Note: the PDK is modified. The flow below ran on ASAP7 with modified .lib files, in which the cells' delays, pin capacitances and power were randomly rescaled. The results are therefore not those of the original ASAP7. The other PDK files (.lef, .gds, wire RC) are unchanged.

==> src/rtl/motor_timer_unit.sv <==
// -----------------------------------------------------------------------------
// motor_timer_unit
//
// Clocked replacement for the behavioural delay timers used by the motor and
// LED sequencing FSMs. There are two identical channels. Each one answers a
// level request with a level "done" exactly N clock cycles after the request
// is first sampled, where N = ticks * PRESCALE.
//
// Ports
//   clk    in   system clock, rising edge
//   reset  in   asynchronous active-low reset
//   req1   in   channel 1 request (EN1 | Timer1), level, long interval
//   req2   in   channel 2 request (EN2 | Timer2), level, short interval
//   stop   in   synchronous abort of both channels, level
//   done1  out  channel 1 interval elapsed, level
//   done2  out  channel 2 interval elapsed, level
//   busy1  out  channel 1 counting
//   busy2  out  channel 2 counting
//   exp1   out  one-cycle pulse on the cycle done1 rises
//   exp2   out  one-cycle pulse on the cycle done2 rises
// -----------------------------------------------------------------------------
module motor_timer_unit #(
    parameter int PRESCALE = 4,
    parameter int T1_TICKS = 10,
    parameter int T2_TICKS = 5,
    parameter int CNT_W    = 8
) (
    input  logic clk,
    input  logic reset,
    input  logic req1,
    input  logic req2,
    input  logic stop,
    output logic done1,
    output logic done2,
    output logic busy1,
    output logic busy2,
    output logic exp1,
    output logic exp2
);

    localparam int N1 = T1_TICKS * PRESCALE;
    localparam int N2 = T2_TICKS * PRESCALE;

    // Refuse to build a timer whose counter cannot hold the interval.
    generate
        if (PRESCALE < 1 || T1_TICKS < 1 || T2_TICKS < 1 ||
            (2 ** CNT_W) <= N1 || (2 ** CNT_W) <= N2) begin : g_bad_params
            $error("motor_timer_unit: illegal PRESCALE/T*_TICKS/CNT_W combination");
        end
    endgenerate

    typedef enum logic [1:0] {
        ST_IDLE = 2'd0,
        ST_RUN  = 2'd1,
        ST_DONE = 2'd2
    } state_t;

    logic [1:0] req_vec;
    logic [1:0] done_vec;
    logic [1:0] busy_vec;
    logic [1:0] exp_vec;

    assign req_vec = {req2, req1};

    genvar gi;
    generate
        for (gi = 0; gi < 2; gi++) begin : g_chan
            localparam int N = (gi == 0) ? N1 : N2;
            // The prescaler and tick count are folded into one down-counter
            // that is loaded at RUN entry, so the interval always starts from
            // the sampling edge rather than from some shared tick phase.
            localparam logic [CNT_W-1:0] LOAD = CNT_W'(N - 1);

            state_t           state_reg, state_next;
            logic [CNT_W-1:0] cnt_reg, cnt_next;
            logic             exp_reg, exp_next;
            logic             done_c, busy_c, exp_c;

            // State register
            always_ff @(posedge clk or negedge reset) begin
                if (!reset) begin
                    state_reg <= ST_IDLE;
                    cnt_reg   <= '0;
                    exp_reg   <= 1'b0;
                end else begin
                    state_reg <= state_next;
                    cnt_reg   <= cnt_next;
                    exp_reg   <= exp_next;
                end
            end

            // Next-state logic. stop wins over both request and expiry.
            always_comb begin
                state_next = state_reg;
                cnt_next   = cnt_reg;
                exp_next   = 1'b0;
                if (stop) begin
                    state_next = ST_IDLE;
                    cnt_next   = '0;
                end else begin
                    unique case (state_reg)
                        ST_IDLE: begin
                            if (req_vec[gi]) begin
                                state_next = ST_RUN;
                                cnt_next   = LOAD;
                            end
                        end
                        ST_RUN: begin
                            if (!req_vec[gi]) begin
                                state_next = ST_IDLE;
                                cnt_next   = '0;
                            end else if (cnt_reg == '0) begin
                                state_next = ST_DONE;
                                exp_next   = 1'b1;
                            end else begin
                                cnt_next = cnt_reg - CNT_W'(1);
                            end
                        end
                        ST_DONE: begin
                            if (!req_vec[gi]) begin
                                state_next = ST_IDLE;
                            end
                        end
                        default: begin
                            state_next = ST_IDLE;
                            cnt_next   = '0;
                        end
                    endcase
                end
            end

            // Outputs decode registered state only.
            always_comb begin
                done_c = (state_reg == ST_DONE);
                busy_c = (state_reg == ST_RUN);
                exp_c  = exp_reg;
            end

            assign done_vec[gi] = done_c;
            assign busy_vec[gi] = busy_c;
            assign exp_vec[gi]  = exp_c;
        end
    endgenerate

    assign done1 = done_vec[0];
    assign done2 = done_vec[1];
    assign busy1 = busy_vec[0];
    assign busy2 = busy_vec[1];
    assign exp1  = exp_vec[0];
    assign exp2  = exp_vec[1];

endmodule

==> config.mk <==
export PLATFORM = asap7
export DESIGN_NAME = motor_timer_unit
export DESIGN_NICKNAME = d
export VERILOG_FILES = /design/src/rtl/motor_timer_unit.sv
export SDC_FILE = /design/constraint.sdc
export NUM_CORES = 1
export LEC_CHECK = 0
export BUFFER_PORTS_ARGS = -buffer_cell BUFx4_ASAP7_75t_R
export CAP_MARGIN = 0
export CORE_UTILIZATION = 55
export CORNER = TC
export CTS_CLUSTER_DIAMETER = 30
export DETAILED_ROUTE_END_ITERATION = 10
export MAX_ROUTING_LAYER = M5
export PLACE_DENSITY = 0.8
export SYNTH_ARGS = -nofsm -noshare
export SYNTH_HDL_FRONTEND = slang
export SYNTH_SLANG_ARGS = --single-unit
export TC_NLDM_LIB_FILES = /design/modified/asap7sc7p5t_AO_RVT_TT_nldm_211120.lib /design/modified/asap7sc7p5t_INVBUF_RVT_TT_nldm_220122.lib /design/modified/asap7sc7p5t_OA_RVT_TT_nldm_211120.lib /design/modified/asap7sc7p5t_SIMPLE_RVT_TT_nldm_211120.lib /design/modified/asap7sc7p5t_SEQ_RVT_TT_nldm_220123.lib
==> constraint.sdc <==
# times in ps, capacitances in fF
create_clock -name clk -period 1190 [get_ports clk]
set_input_delay 119 -clock clk [delete_from_list [all_inputs] [get_ports clk]]
set_output_delay 119 -clock clk [all_outputs]
set_load 10 [all_outputs]
==> asap7_excerpts/config.mk <==
# Excerpt of asap7/config.mk
# The design's config.mk overrides what is set with ?=.
export DONT_USE_CELLS          = *x1p*_ASAP7* *xp*_ASAP7*
export DONT_USE_CELLS          += SDF* ICG*
export IO_PLACER_H             ?= M4
export IO_PLACER_V             ?= M5
export PLACE_DENSITY ?= 0.60
export MIN_ROUTING_LAYER       ?= M2
export MIN_CLK_ROUTING_LAYER   ?= M4
export MAX_ROUTING_LAYER       ?= M7
==> asap7_excerpts/tech.lef <==
# Excerpt of asap7/lef/asap7_tech_1x_201209.lef
LAYER M2
  TYPE ROUTING ;
  DIRECTION HORIZONTAL ;
  WIDTH 0.018 ;
  PITCH 0.045 0.036 ;
END M2
LAYER M3
  TYPE ROUTING ;
  DIRECTION VERTICAL ;
  PITCH 0.036 ;
  WIDTH 0.018 ;
END M3
LAYER M4
  TYPE ROUTING ;
  DIRECTION HORIZONTAL ;
  PITCH 0.048 ;
  WIDTH 0.024 ;
END M4
LAYER M5
  TYPE ROUTING ;
  DIRECTION VERTICAL ;
  PITCH 0.048 ;
  WIDTH 0.024 ;
END M5
LAYER M6
  TYPE ROUTING ;
  DIRECTION HORIZONTAL ;
  PITCH 0.064 ;
  WIDTH 0.032 ;
END M6
LAYER M7
  TYPE ROUTING ;
  DIRECTION VERTICAL ;
  PITCH 0.064 ;
  WIDTH 0.032 ;
  TYPE ROUTING ;
  DIRECTION VERTICAL ;
END M7
# Excerpt of asap7/lef/asap7sc7p5t_28_R_1x_220121a.lef
SITE asap7sc7p5t
  CLASS CORE ;
  SIZE 0.054 BY 0.270 ;
END asap7sc7p5t
==> asap7_excerpts/setRC.tcl <==
# Excerpt of asap7/setRC.tcl
# kohm/um and fF/um, for estimates until the routed wires are extracted.
set_layer_rc -layer M2 -resistance 4.62311E-02 -capacitance 1.84542E-01
set_layer_rc -layer M3 -resistance 3.63251E-02 -capacitance 1.53955E-01
set_layer_rc -layer M4 -resistance 2.03083E-02 -capacitance 1.89434E-01
set_layer_rc -layer M5 -resistance 1.93005E-02 -capacitance 1.71593E-01
set_layer_rc -layer M6 -resistance 1.18619E-02 -capacitance 1.76146E-01
set_layer_rc -layer M7 -resistance 1.25311E-02 -capacitance 1.47030E-01
set_wire_rc -signal -resistance 3.23151E-02 -capacitance 1.73323E-01
set_wire_rc -clock -resistance 5.13971E-02 -capacitance 1.44549E-01
==> asap7_excerpts/modified/cells.lib <==
/* Modified .lib (not the original ASAP7 values) */
/* An excerpt, not the whole library; the values are the modified ones that the flow read. It holds,
   for a selection of cell families, the type with the most instances after synthesis of run 1. Some
   cells of the worst setup path after synthesis of run 1 are included. Delay tables are given for
   some arcs of that path, cut to the rows and columns near its slews and loads. Of an arc's
   conditions, only those that set its delay on the path are kept. Further tables are examples, with
   their first few index points only. Units and nominal conditions, the same in each file, are given
   once. Other cells, attributes and tables are omitted. */
/* /design/modified/asap7sc7p5t_AO_RVT_TT_nldm_211120.lib (modified) */
library (asap7sc7p5t_AO_RVT_TT_nldm_211120) {
  delay_model : table_lookup;
  capacitive_load_unit (1,ff);
  leakage_power_unit : "1pW";
  time_unit : "1ps";
  voltage_unit : "1V";
  nom_voltage : 0.7;
  lu_table_template (delay_template_7x7_x1) {
    variable_1 : input_net_transition;
    variable_2 : total_output_net_capacitance;
  }
  power_lut_template (power_template_7x7_x1) {
    variable_1 : input_transition_time;
    variable_2 : total_output_net_capacitance;
  }
  cell (AO21x1_ASAP7_75t_R) {
    area : 0.08748;
    leakage_power () {
      value : 245.093;
    }
    pin (Y) {
      direction : output;
      function : "(A1 * A2) + (B)";
      max_capacitance : 46.08;
      internal_power () {
        related_pin : "B";
        when : "(!A1 * !A2)";
        rise_power (power_template_7x7_x1) {
          index_1 ("5, 10");
          index_2 ("0.72, 1.44, 2.88");
          values ( \
            "0.14049, 0.146125, 0.150739", \
            "0.134708, 0.140024, 0.144807" \
          );
        }
      }
    }
    pin (A1) {
      direction : input;
      capacitance : 0.528224;
      rise_capacitance : 0.528224;
      fall_capacitance : 0.520105;
    }
    pin (A2) {
      direction : input;
      capacitance : 0.541519;
      rise_capacitance : 0.541519;
      fall_capacitance : 0.541129;
    }
    pin (B) {
      direction : input;
      capacitance : 0.5422;
      rise_capacitance : 0.536284;
      fall_capacitance : 0.5422;
    }
  }
  cell (AO32x1_ASAP7_75t_R) {
    area : 0.11664;
    pin (Y) {
      direction : output;
      function : "(A1 * A2 * A3) + (B1 * B2)";
      max_capacitance : 46.08;
      timing () {
        related_pin : "B1";
        timing_sense : positive_unate;
        timing_type : combinational;
        when : "(A1 * A2 * !A3 * B2)";
        cell_rise (delay_template_7x7_x1) {
          index_1 ("20, 40, 80");
          index_2 ("0.72, 1.44");
          values ( \
            "30.7919, 35.1859", \
            "37.0461, 41.5275", \
            "45.6365, 50.276" \
          );
        }
      }
    }
    pin (A1) {
      direction : input;
      capacitance : 0.477279;
      rise_capacitance : 0.473585;
      fall_capacitance : 0.477279;
    }
    pin (A2) {
      direction : input;
      capacitance : 0.396028;
      rise_capacitance : 0.396028;
      fall_capacitance : 0.392523;
    }
    pin (A3) {
      direction : input;
      capacitance : 0.442061;
      rise_capacitance : 0.442061;
      fall_capacitance : 0.437998;
    }
    pin (B1) {
      direction : input;
      capacitance : 0.420898;
      rise_capacitance : 0.420898;
      fall_capacitance : 0.420885;
    }
    pin (B2) {
      direction : input;
      capacitance : 0.381076;
      rise_capacitance : 0.381076;
      fall_capacitance : 0.3757;
    }
  }
}
/* /design/modified/asap7sc7p5t_INVBUF_RVT_TT_nldm_220122.lib (modified) */
library (asap7sc7p5t_INVBUF_RVT_TT_nldm_211120) {
  lu_table_template (delay_template_7x7_x1) {
    variable_1 : input_net_transition;
    variable_2 : total_output_net_capacitance;
  }
  cell (BUFx2_ASAP7_75t_R) {
    area : 0.0729;
    pin (Y) {
      direction : output;
      function : "A";
      max_capacitance : 92.16;
      timing () {
        related_pin : "A";
        timing_sense : positive_unate;
        timing_type : combinational;
        cell_rise (delay_template_7x7_x1) {
          index_1 ("5, 10, 20");
          index_2 ("1.44, 2.88, 5.76");
          values ( \
            "25.1945, 30.1272, 39.016", \
            "27.8392, 32.6683, 41.7199", \
            "32.6453, 37.507, 46.3566" \
          );
        }
      }
    }
    pin (A) {
      direction : input;
      capacitance : 0.502222;
      rise_capacitance : 0.502222;
      fall_capacitance : 0.502176;
    }
  }
  cell (BUFx6f_ASAP7_75t_R) {
    area : 0.1458;
    leakage_power () {
      value : 495.219;
    }
    pin (Y) {
      direction : output;
      function : "A";
      max_capacitance : 184.32;
    }
    pin (A) {
      direction : input;
      capacitance : 1.1307;
      rise_capacitance : 1.12959;
      fall_capacitance : 1.1307;
    }
  }
  cell (INVx1_ASAP7_75t_R) {
    area : 0.04374;
    leakage_power () {
      value : 77.7614;
    }
    pin (Y) {
      direction : output;
      function : "!A";
      max_capacitance : 46.08;
      timing () {
        related_pin : "A";
        timing_sense : negative_unate;
        timing_type : combinational;
        cell_fall (delay_template_7x7_x1) {
          index_1 ("40, 80");
          index_2 ("0.72, 1.44");
          values ( \
            "15.6574, 21.0307", \
            "20.4819, 27.9871" \
          );
        }
      }
    }
    pin (A) {
      direction : input;
      capacitance : 0.663323;
      rise_capacitance : 0.663323;
      fall_capacitance : 0.663022;
    }
  }
}
/* /design/modified/asap7sc7p5t_OA_RVT_TT_nldm_211120.lib (modified) */
library (asap7sc7p5t_OA_RVT_TT_nldm_211120) {
  lu_table_template (delay_template_7x7_x1) {
    variable_1 : input_net_transition;
    variable_2 : total_output_net_capacitance;
  }
  cell (OA21x2_ASAP7_75t_R) {
    area : 0.10206;
    leakage_power () {
      value : 277.402;
    }
    pin (Y) {
      direction : output;
      function : "(A1 * B) + (A2 * B)";
      max_capacitance : 92.16;
    }
    pin (A1) {
      direction : input;
      capacitance : 0.554684;
      rise_capacitance : 0.547145;
      fall_capacitance : 0.554684;
    }
    pin (A2) {
      direction : input;
      capacitance : 0.584891;
      rise_capacitance : 0.583924;
      fall_capacitance : 0.584891;
    }
    pin (B) {
      direction : input;
      capacitance : 0.572654;
      rise_capacitance : 0.572654;
      fall_capacitance : 0.565111;
    }
  }
  cell (OAI21x1_ASAP7_75t_R) {
    area : 0.11664;
    pin (Y) {
      direction : output;
      function : "(!A1 * !A2) + (!B)";
      max_capacitance : 46.08;
      timing () {
        related_pin : "B";
        timing_sense : negative_unate;
        timing_type : combinational;
        when : "(!A1 * A2)";
        cell_rise (delay_template_7x7_x1) {
          index_1 ("10, 20, 40");
          index_2 ("0.72, 1.44");
          values ( \
            "11.3278, 13.7458", \
            "14.99, 18.292", \
            "19.9402, 24.6445" \
          );
        }
      }
    }
    pin (A1) {
      direction : input;
      capacitance : 1.1124;
      rise_capacitance : 1.1124;
      fall_capacitance : 1.09705;
    }
    pin (A2) {
      direction : input;
      capacitance : 0.952497;
      rise_capacitance : 0.952497;
      fall_capacitance : 0.952422;
    }
    pin (B) {
      direction : input;
      capacitance : 1.25069;
      rise_capacitance : 1.24855;
      fall_capacitance : 1.25069;
    }
  }
}
/* /design/modified/asap7sc7p5t_SIMPLE_RVT_TT_nldm_211120.lib (modified) */
library (asap7sc7p5t_SIMPLE_RVT_TT_nldm_211120) {
  lu_table_template (delay_template_7x7_x1) {
    variable_1 : input_net_transition;
    variable_2 : total_output_net_capacitance;
  }
  power_lut_template (power_template_7x7_x1) {
    variable_1 : input_transition_time;
    variable_2 : total_output_net_capacitance;
  }
  cell (AND2x2_ASAP7_75t_R) {
    area : 0.08748;
    leakage_power () {
      value : 151.284;
    }
    pin (Y) {
      direction : output;
      function : "(A * B)";
      max_capacitance : 92.16;
      timing () {
        related_pin : "A";
        timing_sense : positive_unate;
        timing_type : combinational;
        cell_rise (delay_template_7x7_x1) {
          index_1 ("5, 10");
          index_2 ("1.44, 2.88, 5.76");
          values ( \
            "27.0778, 32.0709, 40.746", \
            "28.7657, 33.7438, 42.4522" \
          );
        }
      }
      internal_power () {
        related_pin : "B";
        rise_power (power_template_7x7_x1) {
          index_1 ("5, 10, 20");
          index_2 ("1.44, 2.88");
          values ( \
            "0.25214, 0.263555", \
            "0.24727, 0.258559", \
            "0.238497, 0.245049" \
          );
        }
      }
    }
    pin (A) {
      direction : input;
      capacitance : 0.579991;
      rise_capacitance : 0.579991;
      fall_capacitance : 0.564124;
    }
    pin (B) {
      direction : input;
      capacitance : 0.631586;
      rise_capacitance : 0.63123;
      fall_capacitance : 0.631586;
    }
  }
  cell (NAND2x1_ASAP7_75t_R) {
    area : 0.08748;
    leakage_power () {
      value : 98.5343;
    }
    pin (Y) {
      direction : output;
      function : "(!A) + (!B)";
      max_capacitance : 46.08;
      timing () {
        related_pin : "A";
        timing_sense : negative_unate;
        timing_type : combinational;
        cell_rise (delay_template_7x7_x1) {
          index_1 ("5, 10, 20");
          index_2 ("0.72, 1.44");
          values ( \
            "13.2827, 17.0769", \
            "15.4784, 19.3971", \
            "20.1609, 24.0058" \
          );
        }
      }
    }
    pin (A) {
      direction : input;
      capacitance : 0.851557;
      rise_capacitance : 0.851557;
      fall_capacitance : 0.820415;
    }
    pin (B) {
      direction : input;
      capacitance : 0.851685;
      rise_capacitance : 0.850405;
      fall_capacitance : 0.851685;
    }
  }
  cell (NOR2x1_ASAP7_75t_R) {
    area : 0.08748;
    leakage_power () {
      value : 90.2691;
    }
    pin (Y) {
      direction : output;
      function : "(!A * !B)";
      max_capacitance : 46.08;
      timing () {
        related_pin : "A";
        timing_sense : negative_unate;
        timing_type : combinational;
        cell_rise (delay_template_7x7_x1) {
          index_1 ("5, 10");
          index_2 ("0.72, 1.44");
          values ( \
            "11.965, 15.582", \
            "13.9035, 17.549" \
          );
        }
      }
    }
    pin (A) {
      direction : input;
      capacitance : 0.831129;
      rise_capacitance : 0.799907;
      fall_capacitance : 0.831129;
    }
    pin (B) {
      direction : input;
      capacitance : 0.844259;
      rise_capacitance : 0.844259;
      fall_capacitance : 0.842209;
    }
  }
  cell (OR3x1_ASAP7_75t_R) {
    area : 0.08748;
    leakage_power () {
      value : 136.325;
    }
    pin (Y) {
      direction : output;
      function : "(A) + (B) + (C)";
      max_capacitance : 46.08;
    }
    pin (A) {
      direction : input;
      capacitance : 0.632915;
      rise_capacitance : 0.632915;
      fall_capacitance : 0.630671;
    }
    pin (B) {
      direction : input;
      capacitance : 0.591776;
      rise_capacitance : 0.579665;
      fall_capacitance : 0.591776;
    }
    pin (C) {
      direction : input;
      capacitance : 0.592082;
      rise_capacitance : 0.578841;
      fall_capacitance : 0.592082;
    }
  }
  cell (OR4x1_ASAP7_75t_R) {
    area : 0.10206;
    pin (Y) {
      direction : output;
      function : "(A) + (B) + (C) + (D)";
      max_capacitance : 46.08;
      timing () {
        related_pin : "B";
        timing_sense : positive_unate;
        timing_type : combinational;
        cell_fall (delay_template_7x7_x1) {
          index_1 ("20, 40, 80");
          index_2 ("0.72, 1.44, 2.88");
          values ( \
            "57.8059, 64.0705, 74.2258", \
            "64.9524, 71.1959, 81.4136", \
            "76.0604, 82.639, 93.154" \
          );
        }
      }
    }
    pin (A) {
      direction : input;
      capacitance : 0.637907;
      rise_capacitance : 0.637907;
      fall_capacitance : 0.633973;
    }
    pin (B) {
      direction : input;
      capacitance : 0.590485;
      rise_capacitance : 0.578949;
      fall_capacitance : 0.590485;
    }
    pin (C) {
      direction : input;
      capacitance : 0.586121;
      rise_capacitance : 0.574621;
      fall_capacitance : 0.586121;
    }
    pin (D) {
      direction : input;
      capacitance : 0.606938;
      rise_capacitance : 0.593627;
      fall_capacitance : 0.606938;
    }
  }
  cell (TIEHIx1_ASAP7_75t_R) {
    area : 0.04374;
    leakage_power () {
      value : 1.10481;
    }
    pin (H) {
      direction : output;
      function : "1";
    }
  }
  cell (XNOR2x2_ASAP7_75t_R) {
    area : 0.16038;
    leakage_power () {
      value : 499.093;
    }
    pin (Y) {
      direction : output;
      function : "(A * B) + (!A * !B)";
      max_capacitance : 92.16;
      timing () {
        related_pin : "A";
        timing_sense : positive_unate;
        timing_type : combinational;
        when : "B";
        cell_rise (delay_template_7x7_x1) {
          index_1 ("5, 10");
          index_2 ("1.44, 2.88");
          values ( \
            "25.6957, 30.0322", \
            "27.0505, 31.3865" \
          );
        }
      }
    }
    pin (A) {
      direction : input;
      capacitance : 0.81703;
      rise_capacitance : 0.81345;
      fall_capacitance : 0.81703;
    }
    pin (B) {
      direction : input;
      capacitance : 0.789892;
      rise_capacitance : 0.789892;
      fall_capacitance : 0.702047;
    }
  }
}
/* /design/modified/asap7sc7p5t_SEQ_RVT_TT_nldm_220123.lib (modified) */
library (asap7sc7p5t_SEQ_RVT_TT_nldm_220123) {
  lu_table_template (delay_template_7x7) {
    variable_1 : input_net_transition;
    variable_2 : total_output_net_capacitance;
  }
  power_lut_template (passive_power_template_7x1) {
    variable_1 : input_transition_time;
  }
  cell (DFFASRHQNx1_ASAP7_75t_R) {
    area : 0.37908;
    leakage_power () {
      value : 629.05;
    }
    pin (QN) {
      direction : output;
      function : "IQN";
      max_capacitance : 46.08;
      timing () {
        related_pin : "CLK";
        timing_sense : non_unate;
        timing_type : rising_edge;
        cell_rise (delay_template_7x7) {
          index_1 ("5, 10");
          index_2 ("2.88, 5.76");
          values ( \
            "107.253, 130.529", \
            "110.105, 133.383" \
          );
        }
      }
    }
    pin (CLK) {
      direction : input;
      capacitance : 0.55085;
      rise_capacitance : 0.55085;
      fall_capacitance : 0.548704;
      internal_power () {
        when : "(!D * !RESETN * !SETN * !QN)";
        rise_power (passive_power_template_7x1) {
          index_1 ("5, 10");
          values ( \
            "0.275024, 0.272031" \
          );
        }
      }
    }
    pin (D) {
      direction : input;
      capacitance : 0.668398;
      rise_capacitance : 0.668398;
      fall_capacitance : 0.664918;
    }
    pin (RESETN) {
      direction : input;
      capacitance : 0.88035;
      rise_capacitance : 0.88035;
      fall_capacitance : 0.877416;
    }
    pin (SETN) {
      direction : input;
      capacitance : 1.28455;
      rise_capacitance : 1.28192;
      fall_capacitance : 1.28455;
    }
    ff (IQN,IQNN) {
      clear : "!SETN";
      clocked_on : "CLK";
      next_state : "!D";
      preset : "!RESETN";
    }
  }
}
(results with the modified .lib)
# Cells and area after synthesis of run 1, for the excerpt's cell types
[synth_cells_by_type] lib_cell="DFFASRHQNx1" n=22 area_um2=8.340
[synth_cells_by_type] lib_cell="INVx1" n=17 area_um2=0.744
[synth_cells_by_type] lib_cell="AO21x1" n=13 area_um2=1.137
[synth_cells_by_type] lib_cell="AND2x2" n=11 area_um2=0.962
[synth_cells_by_type] lib_cell="OA21x2" n=8 area_um2=0.816
[synth_cells_by_type] lib_cell="AO32x1" n=7 area_um2=0.816
[synth_cells_by_type] lib_cell="OAI21x1" n=5 area_um2=0.583
[synth_cells_by_type] lib_cell="NAND2x1" n=5 area_um2=0.437
[synth_cells_by_type] lib_cell="NOR2x1" n=5 area_um2=0.437
[synth_cells_by_type] lib_cell="BUFx6f" n=3 area_um2=0.437
[synth_cells_by_type] lib_cell="OR3x1" n=3 area_um2=0.262
[synth_cells_by_type] lib_cell="BUFx2" n=3 area_um2=0.219
[synth_cells_by_type] lib_cell="XNOR2x2" n=1 area_um2=0.160
[synth_cells_by_type] lib_cell="OR4x1" n=1 area_um2=0.102
[synth_cells_by_type] lib_cell="TIEHIx1" n=1 area_um2=0.044
[synth_cells_by_type] lib_cell="types not in the excerpt (15)" n=31 area_um2=3.660
[synth_cells_by_type] lib_cell="total" n=136 area_um2=19.158

# Slew, load and delay along the worst setup path after synthesis of run 1
# Ideal clock, no wire load.
[synth_launch] path_type="flip-flop to flip-flop" launch_clk_at_ps=0.0
[synth_arcs] lib_cell="DFFASRHQNx1" arc="CLK -> QN" edges="rise -> rise" in_slew_ps=0.0 load_cap_fF=3.61 arc_delay_ps=110.3 t_out_ps=110.3
[synth_arcs] lib_cell="INVx1" arc="A -> Y" edges="rise -> fall" in_slew_ps=74.8 load_cap_fF=1.22 arc_delay_ps=24.9 t_out_ps=135.2
[synth_arcs] lib_cell="OR4x1" arc="B -> Y" edges="fall -> fall" in_slew_ps=28.5 load_cap_fF=0.59 arc_delay_ps=59.7 t_out_ps=194.9
[synth_arcs] lib_cell="BUFx3" arc="A -> Y" edges="fall -> fall" in_slew_ps=21.7 load_cap_fF=6.36 arc_delay_ps=42.9 t_out_ps=237.8
[synth_arcs] lib_cell="OA21x2" arc="A1 -> Y" edges="fall -> fall" in_slew_ps=27.8 load_cap_fF=3.44 arc_delay_ps=50.7 t_out_ps=288.5
[synth_arcs] lib_cell="OAI21x1" arc="B -> Y" edges="fall -> rise" in_slew_ps=27.8 load_cap_fF=0.42 arc_delay_ps=15.3 t_out_ps=303.8
[synth_arcs] lib_cell="AO32x1" arc="B1 -> Y" edges="rise -> rise" in_slew_ps=24.8 load_cap_fF=0.50 arc_delay_ps=31.0 t_out_ps=334.8
[synth_arcs] lib_cell="BUFx2" arc="A -> Y" edges="rise -> rise" in_slew_ps=14.0 load_cap_fF=0.67 arc_delay_ps=27.1 t_out_ps=362.0
[synth_capture] arrival_ps=362.0 required_time_ps=1156.8 setup_slack_ps=794.8

(results with the modified .lib)
==> impl_metrics.tcl, run 1 <==
set metrics [dict create \
    p_leak_uw 0.0233 \
    initial_utilization_pct 57.9 \
    synthTopCellsByArea "DFFASRHQNx1, AO21x1, AND2x2, AO32x1, OA21x2" \
    root_buffer "BUFx2" \
    hold_viol 0 \
    post-cts-setup-buffer-count 0 \
    cp-start-kind "flip-flop" \
    path_clk_slew_ps 66 \
    worstPathArrival_ps 352 \
    grt_max_degree 23 \
    path_cells "INVx1, AND2x2, BUFx4" \
    die_w_um 7.90 \
    drc 0 \
    cts_buffers 3 \
    maxCapViolCount 0 \
    rows 21 \
    grt.total_usage_pct 8.42 \
    max_freq_mhz 2120 \
    finalSetupTns_ps 0 \
    gp_congestion 0.542 \
    fin_worst_skew_ps 7.88 \
    largest_reg_flops 16 \
    cts_buffer_depth 2 \
    status "completed" \
    io_pins 11 \
    cpPeakStageDelay_ps 148 \
    seqPwrFrac_pct 36.2 \
    final_util_pct 66.4 \
    clock_latency_ps 78 \
    setup_violations 0 \
    grt_pass1_vias 1162 \
    clkSinkCount 22 \
    dr.first_iter.drc_count 51 \
    peakVddDrop_mv 1.33 \
    syn-cell-area_um2 19.2 \
    worst-path-max-fanout 6 \
    crit_buf_inv 2 \
    firstDrtPassIters 3 \
    port_buffers 10 \
    n_antenna_cell 0 \
    synthToLayoutAreaGrowth_pct 14.7 \
    synth.avg_cell_area_um2 0.141 \
    fin_cells 205 \
    dpl.hpwl_um 236 \
    ctsResizeCount 0 \
    swShare_pct 37.2 \
    rsz0062_at_grt "no" \
    internal_power_uw 34.4 \
    dpl.cell_count 201 \
    gr-total-overflow 0 \
    total_power_uw 54.7 \
    layout.nets 169 \
    power.density_mw_per_mm2 2490 \
    critPathRequiredTime_ps 1071 \
    die_area_um2 62.4 \
    cts_tree "done" \
    crit_path_top_delay_cell "DFFASRHQNx1" \
    hold_path_class "input port to asynchronous set/reset pin" \
    wl_per_cell_um 1.50 \
    period_share_pct 39.6 \
    synth_cell_types 30 \
    worstSetupPathType "flip-flop to output port" \
    crit_family "flip-flops" \
    core-area_um2 33.1 \
    postCtsHoldBufs 0 \
    vias_per_cell 6.37 \
    period_needed_ps 471 \
    post-synth-top-area-fraction_pct 43.5 \
    yosysWarnings 1 \
    p_switching_uw 20.4 \
    worst_slew_pin_slew_ps 122 \
    ys_ff_latch 22 \
    yosys.area.top_type "DFFASRHQNx1" \
    wirelength_um 308 \
    final_layout_size_suffix_gt1_share_pct 27.0 \
    seq_area_frac_synth_pct 43.5 \
    htree_levels 1 \
    endpoint_kind "output port" \
    syn_inst 136 \
    slew_headroom_pct 61.9 \
    fp.dieH_um 7.90 \
    grt_pass1_wl_um 501 \
    clkPwrFrac_pct 28.7 \
    routed-via-count 1306 \
    ant_nets 0 \
    drv_slew 0 \
    pwr-share-comb_pct 35.1 \
]
[layer usage]
layer,global-route usage [%],vias up,wire (um)
M6,-,0,0
M1,-,500,-
M7,-,-,0
M5,2.43,0,9
M4,1.58,15,25
M2,15.0,721,119
M3,12.7,70,153
[worst paths after layout]
check / startpoint / endpoint / slack, ps / cells past startpoint
worst max-delay path: g_chan[1].state_reg[1] / done2 / 719 / 3
worst min-delay path: reset / g_chan[1].state_reg[1] / 24 / 1
worst max register to register: g_chan[0].state_reg[1] / g_chan[0].cnt_reg[0] / 748 / 5
worst min register to register: g_chan[1].cnt_reg[1] / g_chan[1].cnt_reg[1] / 103 / 1
max in group asynchronous: reset / g_chan[0].cnt_reg[2] / 1127 / 1
min in group clk: req1 / g_chan[0].state_reg[1] / 61 / 2
[power by group through the flow]
stage          logic, uW  clock network [uW]  registers (uW)
3_3_place_gp        18.8                   0            20.2
4_1_cts             19.1                15.9            19.8
3_5_place_dp        19.1                   0            20.3
5_1_grt             19.9                16.5            20.0
2_1_floorplan       18.0                   0            19.7
6_report            19.2                15.7            19.8
[metrics by stage]
| stage | hold WS [ps] | cell area [um^2] | setup slack (ps) |
|---|---|---|---|
| after global routing | 21.6 | 22.0 | 707 |
| after floorplan | 84.1 | 20.1 | 795 |
| final | 24.3 | 22.0 | 719 |
| after global placement | 104 | 21.5 | 753 |
| after CTS | 25.2 | 22.0 | 718 |
| after detailed placement | 106 | 21.5 | 749 |
[cell usage after synthesis]
cell type and instances:
NOR2x2 1, AND3x2 2, AO32x1 7, NOR2x1 5, AND4x1 3, BUFx3 2
DFFASRHQNx1 22, AND3x4 1, AOI22x1 1, INVx1 17, OAI22x1 3, AO21x2 1
AOI21x1 5, OAI21x1 5, OA21x2 8, INVx3 1, OR3x1 3, XNOR2x2 1
BUFx2 3, AND3x1 7, AO21x1 13, OR4x1 1, NAND3x2 1, AND2x2 11
BUFx6f 3, TIEHIx1 1, AND4x2 1, OA22x2 1, OA211x2 1, NAND2x1 5
[cell families after synthesis]
family | count (synthesis) | share of synthesized area [%]
AO/OA/AOI/OAI | 45 | 25.5
XOR/XNOR | 1 | 0.837
buffers and inverters | 26 | 8.60
flip-flops | 22 | 43.5
other | 1 | 0.228
AND/OR/NAND/NOR | 41 | 21.3
[cell usage in the layout, fill, tap and decap left out, types with 2 or more instances in the layout]
cell | netlist | layout
DFFASRHQNx1 | 22 | 22
TIEHIx1 | 1 | 22
INVx1 | 17 | 17
AO21x1 | 13 | 13
AND2x2 | 11 | 11
BUFx4 | 0 | 10
OA21x2 | 8 | 8
AND3x1 | 7 | 7
AO32x1 | 7 | 7
NOR2x1 | 5 | 5
OAI21x1 | 5 | 5
AOI21x1 | 5 | 5
NAND2x1 | 5 | 5
AND4x1 | 3 | 3
OR3x1 | 3 | 3
OAI22x1 | 3 | 3
BUFx2 | 3 | 3
AND3x2 | 2 | 2
[area by class of cell]
class | instances | area [um^2]
clock buffers | 4 | 0.481
fillers | 166 | 11.1
inverters | 18 | 0.816
multi-input cells | 87 | 9.13
flip-flops and latches | 22 | 8.34
well taps | 42 | 1.22
tie cells | 22 | 0.962
repair buffers | 10 | 1.02
No activity file was read; power rests on OpenSTA's default activity.
==> inputs of run 2 (changes only) <==
CORE_UTILIZATION = 53   (was 55)
clock period = 384 ps   (was 1190 ps; I/O delays follow)
(results with the modified .lib)
==> run 2 against run 1 <==
The flow now finishes with violations (setup timing). Critical endpoint is now g_chan[1].cnt_reg[1]. Worst setup slack worse by 720 ps. Utilization grew 6.9 points. Critical path depth grew 2. Register-to-register slack got worse by 750 ps. Non-clock buffer count rose by 28. Critical path type is now flip-flop to flip-flop. Highest routed layer unchanged. Clock power increased to 3.1 times the previous value. Worst hold slack lost 15 ps. Sequential cell count stayed put. First-iteration DRC count decreased by 61%. Global-route usage grew 0.80 points. Die area rose by 2.8%.
==> impl_metrics.tcl, run 2 (synthesis gave the netlist of run 1 again) <==
set metrics [dict create \
    crit_path_top_delay_cell "DFFASRHQNx1" \
    whs_path_depth 3 \
    cts_buffers 3 \
    crit-reg2reg-launch "g_chan[1].state_reg[1]" \
    max_freq_mhz 2590 \
    mostFrequentLayoutCell "BUFx3" \
    drc 0 \
    setup_slack_ps -1.66 \
    wl_per_cell_um 1.55 \
    wirelength_um 362 \
    gr-total-overflow 0 \
    total_power_uw 185 \
    die_w_um 8.01 \
    period_needed_ps 386 \
    layout.nets 197 \
    hp-start "req2" \
    crit_buf_inv 1 \
    htree_levels 1 \
    period_share_pct 100 \
    whs_ps 8.85 \
    finalSetupTns_ps -1.66 \
    setup_violations 1 \
    fin_worst_skew_ps 7.20 \
    die_area_um2 64.2 \
    fp.dieH_um 8.01 \
    nFillCells 153 \
    worstPathArrival_ps 433 \
    path_cells "INVx1, OR4x1, OA21x2, OA21x2, OAI22x1" \
    firstDrtPassIters 4 \
    grt.total_usage_pct 9.22 \
    drv_slew 0 \
    path_clk_slew_ps 67 \
    n_antenna_cell 0 \
    grt_pass1_vias 1366 \
    slew_headroom_pct 50.6 \
    synthToLayoutAreaGrowth_pct 29.0 \
    reg2reg_to "g_chan[1].cnt_reg[1]" \
    dr.first_iter.drc_count 20 \
    path_common_cell "OA21x2" \
    status "finished with violations" \
    gp_congestion 0.562 \
    pwr-share-comb_pct 42.3 \
    clock_latency_ps 77 \
    ant_nets 0 \
    endpoint_kind "flip-flop" \
    cp-start-kind "flip-flop" \
    final_util_pct 73.4 \
    worst_slew_pin_slew_ps 158 \
    grt_max_degree 23 \
    cpPeakStageDelay_ps 130 \
    power.density_mw_per_mm2 7480 \
    initial_utilization_pct 56.9 \
    r2r_slack_ps -2 \
    core-area_um2 33.7 \
    min_to "g_chan[1].state_reg[1]" \
    cts_buffer_depth 2 \
    crit_family "flip-flops" \
    layout_common_cells "BUFx3, DFFASRHQNx1, TIEHIx1, INVx1, AO21x1" \
    io_pins 11 \
    critPathRequiredTime_ps 432 \
    internal_power_uw 118 \
    maxCapViolCount 0 \
    rows 21 \
    dpl.hpwl_um 269 \
    seqPwrFrac_pct 31.1 \
    root_buffer "BUFx2" \
    peakVddDrop_mv 2.55 \
    failed_checks "setup timing" \
    clkPwrFrac_pct 26.5 \
    largest_reg_flops 16 \
    p_leak_uw 0.0292 \
    port_buffers 10 \
    swShare_pct 36.0 \
    hold_viol 0 \
    clkSinkCount 22 \
    reg2reg_depth 5 \
    routed-via-count 1458 \
    worst-path-max-fanout 4 \
    final_layout_size_suffix_gt1_share_pct 38.7 \
    rsz0062_at_grt "yes" \
    grt_pass1_wl_um 611 \
    worstSetupPathType "flip-flop to flip-flop" \
    vias_per_cell 6.26 \
    cts_tree "done" \
    p_switching_uw 66.6 \
    hold_path_class "input port to flip-flop" \
]
-- run 2: worst max-delay path by stage --
stage / from / endpoint / slack [ps] / cells past startpoint
after floorplan: g_chan[1].state_reg[1] / g_chan[1].cnt_reg[6] / -7 / 7
after global placement: g_chan[0].cnt_reg[3] / g_chan[0].cnt_reg[0] / 15 / 4
after detailed placement: g_chan[0].cnt_reg[3] / g_chan[0].cnt_reg[0] / 11 / 4
after CTS: g_chan[1].state_reg[1] / g_chan[1].cnt_reg[1] / -4 / 5
after global routing: g_chan[1].state_reg[1] / g_chan[1].cnt_reg[1] / -14 / 5
final: g_chan[1].state_reg[1] / g_chan[1].cnt_reg[1] / -2 / 5
-- run 2: stage by stage --
step | setup WS (ps) | std cells | cell area [um^2]
after global routing | -14.4 | 233 | 24.7
after CTS | -4.07 | 230 | 24.2
after floorplan | -7.32 | 157 | 20.1
after detailed placement | 11.1 | 218 | 23.0
after global placement | 14.7 | 218 | 23.0
final | -1.66 | 233 | 24.7
-- run 2: metal layers --
layer | GRT usage [%] | up-vias | wire length [um]
M1 | - | 556 | -
M2 | 16.2 | 786 | 131
M3 | 14.8 | 105 | 186
M4 | 1.51 | 11 | 34
M5 | 1.84 | 0 | 9
M6 | - | 0 | 0
M7 | - | - | 0
-- run 2: cell type report --
class                           count  area, um^2  share of cell area, %
Sequential cell                    22        8.34                   33.7
Clock buffer                        4       0.481                   1.95
Inverter                           18       0.816                   3.30
Tap cell                           42        1.22                   4.96
Multi-Input combinational cell     87        9.21                   37.3
Timing Repair Buffer               38        3.67                   14.9
Tie cell                           22       0.962                   3.89
-- run 2: timing repair --
action,in CTS,in global routing
pin swaps,1,5
resized for setup,3,8
setup buffers,5,2
setup endpoints to repair,8,10
hold buffers,3,1
hold endpoints to repair,23,1
-- run 2: power by group through the flow --
stage               Clock [uW]  Sequential (uW)  Combinational (uW)
floorplan                    0             60.9                56.0
global placement             0             59.3                71.1
detailed placement           0             59.5                72.2
CTS                       49.7             57.5                74.7
global route              50.9             57.9                81.3
finish                    49.1             57.6                78.2
-- run 2: tightest hold or removal path, cell delays in order --
cell    delay (ps)
BUFx4           35
AND2x2          30
AO32x1          23
==> inputs of run 3 (changes only) <==
CORE_UTILIZATION = 55   (was 53)
CTS_BUF_LIST = BUFx4_ASAP7_75t_R BUFx8_ASAP7_75t_R   (was not set)
PLACE_DENSITY = 0.83   (was 0.8)
(results with the modified .lib)
==> run 3 against run 2 <==
The flow now finishes without violations. Critical path type unchanged. Largest cell class unchanged. Global-route usage up 0.87 points. Clock power down 22%. Non-clock buffer count down 5. Critical endpoint unchanged. Clock skew down 6.6 ps. Highest routed layer unchanged.
==> impl_metrics.tcl, run 3 (synthesis gave the netlist of run 1 again) <==
set metrics [dict create \
    status "completed" \
    routed-via-count 1442 \
    cts_buffer_depth 2 \
    core-area_um2 33.1 \
    setup_slack_ps 8.68 \
    p_leak_uw 0.0271 \
    worst-path-max-fanout 6 \
    root_buffer "BUFx4" \
    clock_latency_ps 80 \
    drv_slew 0 \
    max_freq_mhz 2660 \
    maxCapViolCount 0 \
    initial_utilization_pct 57.9 \
    vias_per_cell 6.35 \
    drc 0 \
    io_pins 11 \
    power.density_mw_per_mm2 7190 \
    synthToLayoutAreaGrowth_pct 24.4 \
    htree_levels 1 \
    fin_worst_skew_ps 0.644 \
    dpl.hpwl_um 271 \
    dr.first_iter.drc_count 10 \
    ant_nets 0 \
    n_antenna_cell 0 \
    wl_m3_um 187 \
    port_buffers 10 \
    cts_tree "done" \
    period_share_pct 97.7 \
    route.m4.wl_um 35 \
    rows 21 \
    slew_headroom_pct 50.7 \
    finalSetupTns_ps 0 \
    fp.dieH_um 7.90 \
    worstPathArrival_ps 427 \
    grt_max_degree 23 \
    grt.total_usage_pct 10.1 \
    drt-m2-wl_um 125 \
    cts_buffers 3 \
    grt_pass1_wl_um 603 \
    wl_per_cell_um 1.57 \
    die_w_um 7.90 \
    hold_path_class "input port to flip-flop" \
    layout_common_cells "DFFASRHQNx1, TIEHIx1, BUFx3, INVx1, AO21x1" \
    setup_violations 0 \
    wirelength_um 357 \
    gp_congestion 0.534 \
    die_area_um2 62.4 \
    clkSinkCount 22 \
    hold_viol 0 \
    grt_pass1_vias 1392 \
    endpoint_kind "flip-flop" \
    final_layout_size_suffix_gt1_share_pct 37.3 \
    critPathRequiredTime_ps 436 \
    worst_slew_pin_slew_ps 158 \
    worstSetupPathType "flip-flop to flip-flop" \
    gr-total-overflow 0 \
    rsz0062_at_grt "no" \
    peakVddDrop_mv 5.46 \
    cp-start-kind "flip-flop" \
    path_clk_slew_ps 37 \
    firstDrtPassIters 2 \
    largest_reg_flops 16 \
    period_needed_ps 375 \
    pre_cts_ws_ps -1.61 \
    layout.nets 192 \
]
## run 3: through the flow
step,hold slack [ps],std cells,area [um^2],total power [uW],util [%]
global placement,50.4,216,22.8,130,69.0
CTS,10.4,224,23.5,170,71.2
detailed placement,50.2,216,22.8,131,69.0
global route,9.94,227,23.8,176,72.0
floorplan,3.48,157,20.1,117,-
finish,10.2,227,23.8,171,72.0
## run 3: where the power goes
group | internal (uW) | switching (uW) | total (uW)
Sequential | 53.5 | 4.32 | 57.9
Clock | 16.1 | 22.1 | 38.3
Combinational | 37.8 | 37.3 | 75.2
Total | 107 | 63.8 | 171
## run 3: timing repair
item	CTS	global route
setup buffers	2	3
gates resized for setup	2	2
pin swaps	1	1
hold buffers	3	0
endpoints found under the hold margin	23	0
setup endpoints to repair	5	4
## run 3: worst max-delay path: stages (launching register included)
cell         delay [ps]
DFFASRHQNx1         127
OR4x2               101
OA21x2               59
OA21x2               38
OAI22x1              22
## run 3: worst paths after layout
kind / startpoint / to / slack [ps] / cells after the start
max in group asynchronous: reset / g_chan[0].cnt_reg[3] / 327 / 3
worst min-delay path: req1 / g_chan[0].state_reg[1] / 10 / 3
worst min register to register: g_chan[1].cnt_reg[1] / g_chan[1].cnt_reg[1] / 104 / 1
worst max register to register: g_chan[1].state_reg[0] / g_chan[1].cnt_reg[1] / 9 / 4
min in group asynchronous: reset / exp2 / 18 / 3
worst max-delay path: g_chan[1].state_reg[0] / g_chan[1].cnt_reg[1] / 9 / 4
## run 3: final cells by class
cell class / count / area [um^2]
clock buffers: 3 / 0.306
fillers: 154 / 9.24
tie cells: 22 / 0.962
repair buffers: 33 / 3.00
multi-input cells: 87 / 9.17
well taps: 42 / 1.22
flip-flops and latches: 22 / 8.34
inverters: 18 / 0.816
## run 3: per-layer routing
layer	vias up	track usage (%)	share of wire, %
M3	100	17.0	52
M5	0	2.07	2.5
M4	13	1.65	9.8
M7	-	-	0
M6	0	-	0
M1	545	-	-
M2	784	16.8	35
